File: config.mk
export PLATFORM = asap7
export DESIGN_NAME = hazard_ctrl
export DESIGN_NICKNAME = d
export VERILOG_FILES = /design/src/rtl/cpu_pkg.sv /design/src/rtl/sat_counter.sv /design/src/rtl/hazard_ctrl.sv
export SDC_FILE = /design/constraint.sdc
export NUM_CORES = 1
export LEC_CHECK = 0
export ABC_AREA = 1
export BUFFER_PORTS_ARGS = -buffer_cell BUFx3_ASAP7_75t_R
export CAP_MARGIN = 20
export CORE_MARGIN = 1.5
export CORE_UTILIZATION = 30
export CORNER = BC
export DETAILED_ROUTE_END_ITERATION = 7
export PLACE_DENSITY = 0.61
export SYNTH_ARGS = -nofsm -noshare
export SYNTH_HDL_FRONTEND = slang
export SYNTH_HIERARCHICAL = 1
export SYNTH_MINIMUM_KEEP_SIZE = 0
export SYNTH_SLANG_ARGS = --single-unit
File: constraint.sdc
# times in ps, capacitances in fF
create_clock -name clock -period 271 [get_ports clock]
set_input_delay 40.65 -clock clock [delete_from_list [all_inputs] [get_ports clock]]
set_output_delay 40.65 -clock clock [all_outputs]
set_load 10 [all_outputs]
File: src/rtl/cpu_pkg.sv
// cpu_pkg: shared pipeline types, hazard-controller states and the bubble control word.
package cpu_pkg;
  localparam int REG_ADDR_W = 5;
  typedef enum logic [1:0] {RUN, MEM_WAIT, ERR} state_t;
  typedef struct packed {
    logic reg_wr;
    logic mem_rd;
    logic mem_wr;
    logic brnch;
    logic mem_to_rgs;
  } ctrl_t;
  localparam ctrl_t BUBBLE_CTRL = '0;
endpackage

File: src/rtl/sat_counter.sv
// sat_counter: up-counter that sticks at all-ones instead of wrapping.
module sat_counter #(
  parameter int WIDTH = 16
) (
  input  logic             clock,
  input  logic             reset,
  input  logic             inc,
  output logic [WIDTH-1:0] count
);
  always_ff @(posedge clock)
    if (reset) count <= '0;
    else if (inc && count != '1) count <= count + WIDTH'(1);
endmodule

File: src/rtl/hazard_ctrl.sv
// hazard_ctrl: load-use stall, branch flush and memory-freeze sequencing for the 5-stage pipeline.
module hazard_ctrl
  import cpu_pkg::*;
#(
  parameter int MEM_TMO = 8,
  parameter int CNT_W   = 16
) (
  input  logic                  clock,
  input  logic                  reset,
  input  logic                  id_valid,
  input  logic [REG_ADDR_W-1:0] id_ra,
  input  logic [REG_ADDR_W-1:0] id_rb,
  input  logic                  id_uses_rb,
  input  logic [REG_ADDR_W-1:0] idex_wa,
  input  logic                  idex_mem_rd,
  input  logic                  idex_reg_wr,
  input  logic                  ex_brnch_taken,
  input  logic                  mem_req,
  input  logic                  mem_ack,
  output logic                  pc_wr,
  output logic                  ifid_wr,
  output logic                  ifid_flush,
  output logic                  idex_wr,
  output logic                  idex_bubble,
  output logic                  exmem_wr,
  output logic                  mem_err,
  output logic [CNT_W-1:0]      stall_cnt,
  output logic [CNT_W-1:0]      flush_cnt,
  output logic [CNT_W-1:0]      wait_cnt
);
  localparam int TW = $clog2(MEM_TMO + 1);
  state_t        state;
  logic [TW-1:0] timer;
  logic          active, freeze, tmo, hold, run, lu_haz, brn, stl;
  assign active = state != ERR;
  assign freeze = mem_req & ~mem_ack;
  // Once the timer has expired a late ack is ignored: the cycle stays frozen.
  assign tmo    = state == MEM_WAIT && timer == TW'(MEM_TMO);
  assign hold   = active & (freeze | tmo);
  assign run    = active & ~hold;
  assign lu_haz = id_valid & idex_mem_rd & idex_reg_wr & (idex_wa != '0) &
                  ((idex_wa == id_ra) | (id_uses_rb & (idex_wa == id_rb)));
  assign brn    = run & ex_brnch_taken;
  assign stl    = run & ~ex_brnch_taken & lu_haz;
  always_comb begin
    pc_wr       = ~reset & run & ~stl;
    ifid_wr     = ~reset & run & ~brn & ~stl;
    idex_wr     = ~reset & run;
    exmem_wr    = ~reset & run;
    ifid_flush  = reset | brn;
    idex_bubble = reset | brn | stl;
  end
  always_ff @(posedge clock)
    if (reset) begin
      state   <= RUN;
      timer   <= '0;
      mem_err <= 1'b0;
    end else if (state == RUN) begin
      state <= freeze ? MEM_WAIT : RUN;
      timer <= freeze ? TW'(1) : '0;
    end else if (state == MEM_WAIT) begin
      state   <= tmo ? ERR : freeze ? MEM_WAIT : RUN;
      timer   <= tmo ? timer : freeze ? timer + TW'(1) : '0;
      mem_err <= tmo;
    end
  sat_counter #(.WIDTH(CNT_W)) u_stall (.clock(clock), .reset(reset), .inc(stl),  .count(stall_cnt));
  sat_counter #(.WIDTH(CNT_W)) u_flush (.clock(clock), .reset(reset), .inc(brn),  .count(flush_cnt));
  sat_counter #(.WIDTH(CNT_W)) u_wait  (.clock(clock), .reset(reset), .inc(hold), .count(wait_cnt));
endmodule

==> flow_metrics.tcl, run 1 <==
set metrics [dict create \
    outcome "complete, no violations" \
    endpoint_kind "output pin" \
    hold_viol 0 \
    tritoncts "done" \
    setup-violations-final 0 \
    worstMarginPinSlew_ps 78.9 \
    cts_buffers 5 \
    clock_skew_ps 3.91 \
    drive_above_1_share_pct 31.6 \
    gp_congestion 0.543 \
    cts.sinks 55 \
    cp-start-kind "register" \
    vias 4065 \
    worstRegToRegCells 13 \
    r2r_slack_ps 16 \
    yosysSeqAreaShare_pct 27.2 \
    worstPathArrival_ps 223 \
    min_period_over_period_pct 97.1 \
    ir_drop_mv 2.28 \
    dp.cells 688 \
    worstSkewPairLatency_ps 47 \
    comb_power_share_pct 15.8 \
    p_leak_nw 43.6 \
    slew_viol_final 0 \
    synth_area_per_cell_um2 0.116 \
    yosysTopAreaCellShare_pct 27.2 \
    dieArea_um2 290 \
    first_iter_violations 35 \
    clockPowerShare_pct 30.9 \
    r2r_end "u_stall/count[4]$_SDFFE_PP0P_" \
    grt_setup_unrepaired "true" \
    n_antenna_cell 0 \
    fin_cells 696 \
    powerDensity_nw_per_um2 8340 \
    clockBufferDepth 2 \
    via_per_inst 5.84 \
    grt_pass1_wl_um 1910 \
    root_buffer "BUFx4" \
    synth_cell_type_count 25 \
    grt_max_degree 19 \
    fmax_mhz 3800 \
    first_global_vias 4115 \
    ys_warn_count 35 \
    drt-total-wl_um 1130 \
    synth_cells 510 \
    final_common_cell "NAND2x1" \
    holdPathStages 2 \
    floorplan.initialDensity_pct 30.6 \
    port_buffers 78 \
    grt.total_usage_pct 4.98 \
    maxCapViolations 0 \
    synthTopCellsByArea "DFFHQNx1 (27%), NAND2x1 (13%), NOR2x1 (11%)" \
    power_frac_seq_pct 53.4 \
    synth_top_area_cell "DFFHQNx1" \
    grt-ovfl-total 0 \
    timing.rr.start "state[1]$_SDFFE_PP0P_" \
    die_h_um 17.0 \
    whs_ps 13.6 \
    drc 0 \
    switching_share_pct 28.1 \
    path_clk_slew_ps 24 \
    synth-seq-cells 55 \
    relSlewSlack_pct 75.3 \
    floorplan.die.width_um 17.0 \
    final.setup.tns_ps 0 \
    wl_per_cell_um 1.63 \
    p_int_uw 416 \
    worstSetupPathType "register to output pin" \
    holdPathEnd "timer[1]$_SDFFE_PP0P_" \
    syn_area_um2 58.9 \
    io_pins 79 \
    drt_first_pass_iters 2 \
    synth_nets 534 \
    switching_power_uw 163 \
    hpwl_um 944 \
    path_max_fanout 5 \
    ant_nets 0 \
    final_cell_mix "NAND2x1 (86), BUFx3 (83), NOR2x1 (76), INVx1 (73), DFFHQNx1 (54)" \
    final_nets 618 \
    cp.required_ps 230 \
    holdCritPathClass "input pin to register" \
    syn_to_final_growth_pct 17.9 \
    cts_max_level 2 \
    coreArea_um2 193 \
    rows 51 \
    worstHoldStart "reset" \
    min_period_ps 263 \
]
[sequential cells by signal (all words and copies together) (netlist names)]
register and flops:
u_flush/count 16, u_stall/count 16, u_wait/count 16, timer 4, state 2, mem_err 1
[layer usage]
metal	global-route usage (%)	part of all wire, %	routed length [um]	vias to the layer above
M1	-	-	-	1731
M2	10.8	41	461	2158
M3	10.0	48	543	138
M4	2.08	8.0	91	38
M5	1.33	3.1	35	0
M6	0	0	0	0
M7	0	0	0	-
[worst max path at each step]
stage | slack, ps | start | to | cells past startpoint
3_5_place_dp | 19 | state[1]$_SDFFE_PP0P_ | u_stall/count[4]$_SDFFE_PP0P_ | 12
3_3_place_gp | 22 | state[1]$_SDFFE_PP0P_ | u_stall/count[4]$_SDFFE_PP0P_ | 12
5_1_grt | -1 | state[1]$_SDFFE_PP0P_ | ifid_wr | 9
4_1_cts | 5 | state[1]$_SDFFE_PP0P_ | ifid_wr | 9
6_report | 8 | state[1]$_SDFFE_PP0P_ | ifid_wr | 9
2_1_floorplan | 32 | state[1]$_SDFFE_PP0P_ | u_stall/count[4]$_SDFFE_PP0P_ | 13
[power groups by stage]
stage          Clock [mW]  Sequential [mW]  Combinational, mW
2_1_floorplan           0            0.322             0.0685
5_1_grt             0.191            0.309             0.0954
4_1_cts             0.183            0.309             0.0920
6_report            0.179            0.309             0.0913
3_5_place_dp            0            0.322             0.0918
3_3_place_gp            0            0.322             0.0912
[what timing repair did]
| item | in CTS | in global routing |
|---|---|---|
| endpoints found under the setup margin | 2 | 2 |
| hold buffers | 0 | 0 |
| resized for setup | 1 | 2 |
| setup buffers | 1 | 0 |
| pin swaps | 0 | 1 |
[cell usage after synthesis]
cell,n
AND2x2,31
AND3x1,12
AND4x1,1
AO21x1,17
AOI21x1,48
BUFx2,5
BUFx6f,4
DFFHQNx1,55
INVx1,73
INVx2,6
INVx8,1
NAND2x1,86
NAND2x2,8
NAND3x1,4
NOR2x1,76
NOR2x2,23
NOR3x1,6
OA21x2,2
OAI21x1,27
OR2x2,2
OR2x4,1
OR4x1,2
OR4x2,1
XNOR2x2,9
XOR2x2,10
[final cells by class]
type,count,area [um^2]
multi-input cells,366,38.3
well taps,102,2.97
repair buffers,86,7.64
clock inverters,1,0.102
flip-flops and latches,55,16.1
fillers,952,123
inverters,80,3.69
clock buffers,6,0.744
[per-stage QoR]
stage          setup slack, ps  area [um^2]  total power [mW]  util [%]
2_1_floorplan             31.5         58.9             0.390         -
3_3_place_gp              22.4         68.5             0.413      35.5
3_5_place_dp              18.7         68.5             0.413      35.5
4_1_cts                   5.50         69.4             0.584      36.0
5_1_grt                  -1.06         69.5             0.596      36.1
6_report                  7.73         69.5             0.579      36.1
[cells by family (layout without fill, tap and decap cells)]
family,Yosys count,in the layout,share of synthesized area (%)
compound gates,94,94,17.7
xor+xnor,19,19,5.17
buf+inv,89,173,7.87
flops,55,55,27.2
simple gates,253,253,42.0
[critical path, stage by stage (launching register included)]
cell      delay (ps)
DFFHQNx2          54
INVx8              8
NOR2x2            11
NAND2x2            9
OAI21x1           15
NOR2x2            19
NAND2x2           14
NOR2x2            15
NOR2x2             9
BUFx4f            19
Note: power is estimated with default switching activity, not from simulation.
==> run 2, diff against run 1 <==
--- a/config.mk
+++ b/config.mk
@@ -13,6 +13,7 @@
 export CORNER = BC
 export DETAILED_ROUTE_END_ITERATION = 7
 export PLACE_DENSITY = 0.61
+export RECOVER_POWER = 50
 export SYNTH_ARGS = -nofsm -noshare
 export SYNTH_HDL_FRONTEND = slang
 export SYNTH_HIERARCHICAL = 1
==> run 2 against run 1 <==
Effect of this change:
- global-route usage did not move
- die area did not move
- combinational power decreased by 0.7%
- fmax barely moved
- sequential power about the same
- worst setup slack hardly changed
- sequential share of layout area is 0.22 points higher
- power down 0.10%
- hold slack is essentially flat
- critical path depth did not move
==> flow_metrics.tcl, run 2 (same netlist as run 1, synthesis figures left out) <==
set metrics [dict create \
    outcome "complete, no violations" \
    dieArea_um2 290 \
    min_period_ps 263 \
    min_period_over_period_pct 97.2 \
    hold_viol 0 \
    fmax_mhz 3800 \
    n_antenna_cell 0 \
    endpoint_kind "output pin" \
    cts_max_level 2 \
    vias 4072 \
    maxCapViolations 0 \
    fin_util_pct 35.7 \
    via_per_inst 5.85 \
    worstSetupPathType "register to output pin" \
    first_global_vias 4115 \
    drt_first_pass_iters 2 \
    drc 0 \
    power_uw 578 \
    floorplan.die.width_um 17.0 \
    die_h_um 17.0 \
    clockBufferDepth 2 \
    switching_share_pct 28.1 \
    ant_nets 0 \
    ir_drop_mv 2.27 \
    power_frac_seq_pct 53.4 \
    grt.total_usage_pct 4.98 \
    crit_chain "INVx8 > NOR2x2 > NAND2x2 > OAI21x1 > NOR2x2 > NAND2x2 > NOR2x2 > NOR2x2 > BUFx4f" \
    m3RoutedLength_um 545 \
    slew_viol_final 0 \
    cp-start-kind "register" \
    clockPowerShare_pct 30.9 \
    rows 51 \
    root_buffer "BUFx4" \
    path_delay_family "simple AND/OR/NAND/NOR gates" \
    whs_ps 13.7 \
    syn_to_final_growth_pct 16.8 \
    cp_common_cell "NOR2x2" \
    setup-violations-final 0 \
    cp.required_ps 230 \
    m2_length_um 464 \
    first_iter_violations 40 \
    final_nets 618 \
    final_cell_mix "NAND2x1 (86), NOR2x1 (76), INVx1 (73), DFFHQNx1 (54), AOI21x1 (48)" \
    reg_top3 "u_flush/count: 16 flops, u_stall/count: 16 flops, u_wait/count: 16 flops" \
    post-route-cell-area_um2 68.8 \
    powerDensity_nw_per_um2 8410 \
    wl_per_cell_um 1.63 \
    switching_power_uw 163 \
    drt-total-wl_um 1130 \
    floorplan.initialDensity_pct 30.6 \
    postCtsHoldBufs 0 \
    worstMarginPinSlew_ps 78.6 \
    tritoncts "done" \
    port_buffers 78 \
    grt_max_degree 19 \
    top_layer "M5" \
    p_leak_nw 42.1 \
    cpPeakStageDelay_ps 54 \
    final_common_cell "NAND2x1" \
    grt_pass1_wl_um 1910 \
    worstSkewPairLatency_ps 47 \
    clock_skew_ps 3.86 \
    comb_power_share_pct 15.7 \
    gp_congestion 0.543 \
    holdCritPathClass "input pin to register" \
    hpwl_um 944 \
    p_int_uw 416 \
    fillCellCount 963 \
    worstPathArrival_ps 223 \
    coreArea_um2 193 \
    io_pins 79 \
    cts.sinks 55 \
    relSlewSlack_pct 75.4 \
    wl_m4_um 89 \
    path_max_fanout 5 \
    crit_buf_inv 2 \
    cts_buffers 5 \
    grt-ovfl-total 0 \
    path_clk_slew_ps 24 \
    drive_above_1_share_pct 31.6 \
    grt_setup_unrepaired "true" \
    place_area_um2 68.5 \
    slowest_stage "DFFHQNx2" \
]
==> run 2: cell types whose count changed in the layout (fill, tap and decap cells not counted) <==
cell,previous run,this run
BUFx3,83,39
BUFx2,0,44
==> run 2: worst paths after layout <==
path,slack [ps],cells past startpoint,to,from
hold / removal,14,2,timer[1]$_SDFFE_PP0P_,reset
setup reg to reg,16,13,u_stall/count[4]$_SDFFE_PP0P_,state[1]$_SDFFE_PP0P_
hold reg to reg,43,1,u_flush/count[2]$_SDFFE_PP0P_,u_flush/count[2]$_SDFFE_PP0P_
setup / recovery,8,9,ifid_wr,state[1]$_SDFFE_PP0P_
==> run 2: layout make-up <==
class | count | area, um^2 | area share, %
Inverter | 80 | 3.69 | 5.36
Tap cell | 102 | 2.97 | 4.32
Sequential cell | 55 | 16.1 | 23.3
Multi-Input combinational cell | 366 | 38.3 | 55.6
Clock inverter | 1 | 0.102 | 0.148
Clock buffer | 6 | 0.744 | 1.08
Timing Repair Buffer | 86 | 7.00 | 10.2
==> run 2: timing repair <==
item / CTS / global route
setup buffers: 1 / 0
resized for setup: 1 / 2
pin swaps: 0 / 1
endpoints found under the setup margin: 2 / 2
==> run 2: through the flow <==
stage	worst slack [ps]	TNS, ps	instances
after floorplan	31.5	0	510
after CTS	5.50	0	696
after global routing	-1.06	-1.06	696
after detailed placement	18.7	0	688
after global placement	22.4	0	688
final	7.71	0	696
==> run 2: layer usage <==
metal | vias up | track usage [%]
M1 | 1731 | -
M2 | 2172 | 10.8
M3 | 131 | 10.0
M4 | 38 | 2.08
M5 | 0 | 1.33
M6 | 0 | 0
M7 | - | 0
==> run 2: power groups by stage <==
stage	Sequential (mW)	Combinational, mW	Clock (mW)
5_1_grt	0.309	0.0947	0.191
6_report	0.309	0.0907	0.179
4_1_cts	0.309	0.0920	0.183
3_3_place_gp	0.322	0.0912	0
3_5_place_dp	0.322	0.0918	0
2_1_floorplan	0.322	0.0685	0
==> run 3, diff against run 2 <==
--- a/config.mk
+++ b/config.mk
@@ -8,7 +8,6 @@
 export ABC_AREA = 1
 export BUFFER_PORTS_ARGS = -buffer_cell BUFx3_ASAP7_75t_R
 export CAP_MARGIN = 20
-export CORE_MARGIN = 1.5
 export CORE_UTILIZATION = 30
 export CORNER = BC
 export DETAILED_ROUTE_END_ITERATION = 7
==> run 3 against run 2 <==
Effect of this change:
- clock-buffer cell count is the same
- non-clock buffer count unchanged
- final cell count did not move
- die area decreased by 11%
- clock power rose by 13%
- worst setup slack better by 0.53 ps
- combinational power is 0.6% lower
- critical path depth is the same
- core utilization rose by 0.083 points
- critical path type unchanged
- largest cell class unchanged
- highest routed layer unchanged
==> flow_metrics.tcl, run 3 (same netlist as run 1, synthesis figures left out) <==
set metrics [dict create \
    outcome "complete, no violations" \
    worstSkewPairLatency_ps 46 \
    postCtsHoldBufs 0 \
    dp.cells 687 \
    min_period_ps 263 \
    endpoint_kind "output pin" \
    clockBufferDepth 2 \
    first_iter_violations 28 \
    io_pins 79 \
    worstHoldStart "reset" \
    setup-violations-final 0 \
    ir_drop_mv 2.54 \
    coreArea_um2 193 \
    dieArea_um2 256 \
    gp_congestion 0.539 \
    drt_first_pass_iters 3 \
    slowest_stage "DFFHQNx2" \
    worstPathArrival_ps 222 \
    cts.sinks 55 \
    cts_max_level 2 \
    slew_viol_final 0 \
    drive_above_1_share_pct 31.6 \
    wl_per_cell_um 1.55 \
    r2r_end "u_stall/count[4]$_SDFFE_PP0P_" \
    vias 3986 \
    cts_buffers 5 \
    floorplan.die.width_um 16.0 \
    timing.rr.start "state[1]$_SDFFE_PP0P_" \
    grt_max_degree 19 \
    grt_setup_unrepaired "false" \
    fillCellCount 987 \
    tritoncts "done" \
    grt_pass1_wl_um 1830 \
    min_period_over_period_pct 97.0 \
    holdCritPathClass "input pin to register" \
    grt.total_usage_pct 5.32 \
    syn_to_final_growth_pct 17.0 \
    holdPathStages 2 \
    drc 0 \
    final_cell_mix "NAND2x1 (86), NOR2x1 (76), INVx1 (73), DFFHQNx1 (54), AOI21x1 (48)" \
    cp_common_cell "NOR2x2" \
    cpPeakStageDelay_ps 55 \
    rows 51 \
    p_leak_nw 42.3 \
    grt-ovfl-total 0 \
    path_delay_family "simple AND/OR/NAND/NOR gates" \
    port_buffers 78 \
    relSlewSlack_pct 75.9 \
    first_global_vias 4066 \
    cp.required_ps 230 \
    clock_skew_ps 3.84 \
    crit_buf_inv 2 \
    maxCapViolations 0 \
    root_buffer "BUFx4" \
    holdPathEnd "timer[0]$_SDFFE_PP0P_" \
    final_common_cell "NAND2x1" \
    worstRegToRegCells 13 \
    ant_nets 0 \
    r2r_slack_ps 17 \
    crit_chain "INVx8 > NOR2x2 > NAND2x2 > OAI21x1 > NOR2x2 > NAND2x2 > NOR2x2 > NOR2x2 > BUFx4f" \
    final_nets 618 \
    hold_viol 0 \
    fin_util_pct 35.8 \
    path_clk_slew_ps 23 \
    reg_top3 "u_flush/count: 16 flops, u_stall/count: 16 flops, u_wait/count: 16 flops" \
    via_per_inst 5.73 \
    fin_cells 696 \
    hpwl_um 903 \
    worstSetupPathType "register to output pin" \
    drt-total-wl_um 1080 \
    powerDensity_nw_per_um2 8730 \
    worstMarginPinSlew_ps 77.3 \
    die_h_um 16.0 \
    cp-start-kind "register" \
    power_uw 602 \
    fmax_mhz 3810 \
    floorplan.initialDensity_pct 30.6 \
    path_max_fanout 5 \
    final.setup.tns_ps 0 \
    n_antenna_cell 0 \
]
==> run 3: cell count changes in the layout (fill, tap and decap cells not counted) <==
| cell | change |
|---|---|
| BUFx2 | +1 |
| INVx3 | +1 |
| INVx5 | -1 |
| BUFx24 | +1 |
| BUFx3 | -1 |
| BUFx12 | -1 |
==> run 3: layout make-up <==
cell class	count	area (um^2)	share of cell area, %
Multi-Input combinational cell	366	38.3	55.5
Sequential cell	55	16.1	23.3
Timing Repair Buffer	86	6.98	10.1
Inverter	80	3.69	5.35
Tap cell	102	2.97	4.31
Clock buffer	6	0.948	1.37
Clock inverter	1	0.0729	0.106
==> run 3: per-stage QoR <==
step | hold slack (ps) | worst slack, ps | instance area (um^2)
2_1_floorplan | 41.0 | 31.5 | 58.9
3_3_place_gp | 42.0 | 22.0 | 68.4
3_5_place_dp | 42.4 | 17.4 | 68.4
4_1_cts | 13.7 | 6.14 | 69.5
5_1_grt | 13.1 | 0.549 | 69.0
6_report | 12.7 | 8.24 | 69.0
==> run 3: timing repair <==
| item | 4_1_cts | 5_1_grt |
|---|---|---|
| pin swaps | 0 | 0 |
| resized for setup | 1 | 2 |
| endpoints found under the hold margin | 0 | 0 |
| endpoints found under the setup margin | 2 | 4 |
| setup buffers | 1 | 1 |
==> run 3: layer usage <==
| layer | wire, um | GRT usage [%] |
|---|---|---|
| M5 | 42 | 1.88 |
| M7 | 0 | 0 |
| M4 | 78 | 2.04 |
| M2 | 443 | 11.4 |
| M6 | 0 | 0 |
| M3 | 511 | 10.6 |
==> run 3: power by group <==
part	switching [mW]	internal, mW
combinational	0.0537	0.0365
clock	0.107	0.0959
sequential	0.00296	0.306
==> run 3: how the worst max path moves through the flow <==
stage | start | to | slack, ps | cells past startpoint
finish | state[1]$_SDFFE_PP0P_ | pc_wr | 8 | 9
global route | state[1]$_SDFFE_PP0P_ | pc_wr | 0.5 | 9
CTS | state[1]$_SDFFE_PP0P_ | pc_wr | 6 | 9
detailed placement | state[1]$_SDFFE_PP0P_ | u_stall/count[4]$_SDFFE_PP0P_ | 17 | 12
global placement | state[1]$_SDFFE_PP0P_ | u_stall/count[10]$_SDFFE_PP0P_ | 22 | 12
floorplan | state[1]$_SDFFE_PP0P_ | u_stall/count[4]$_SDFFE_PP0P_ | 32 | 13
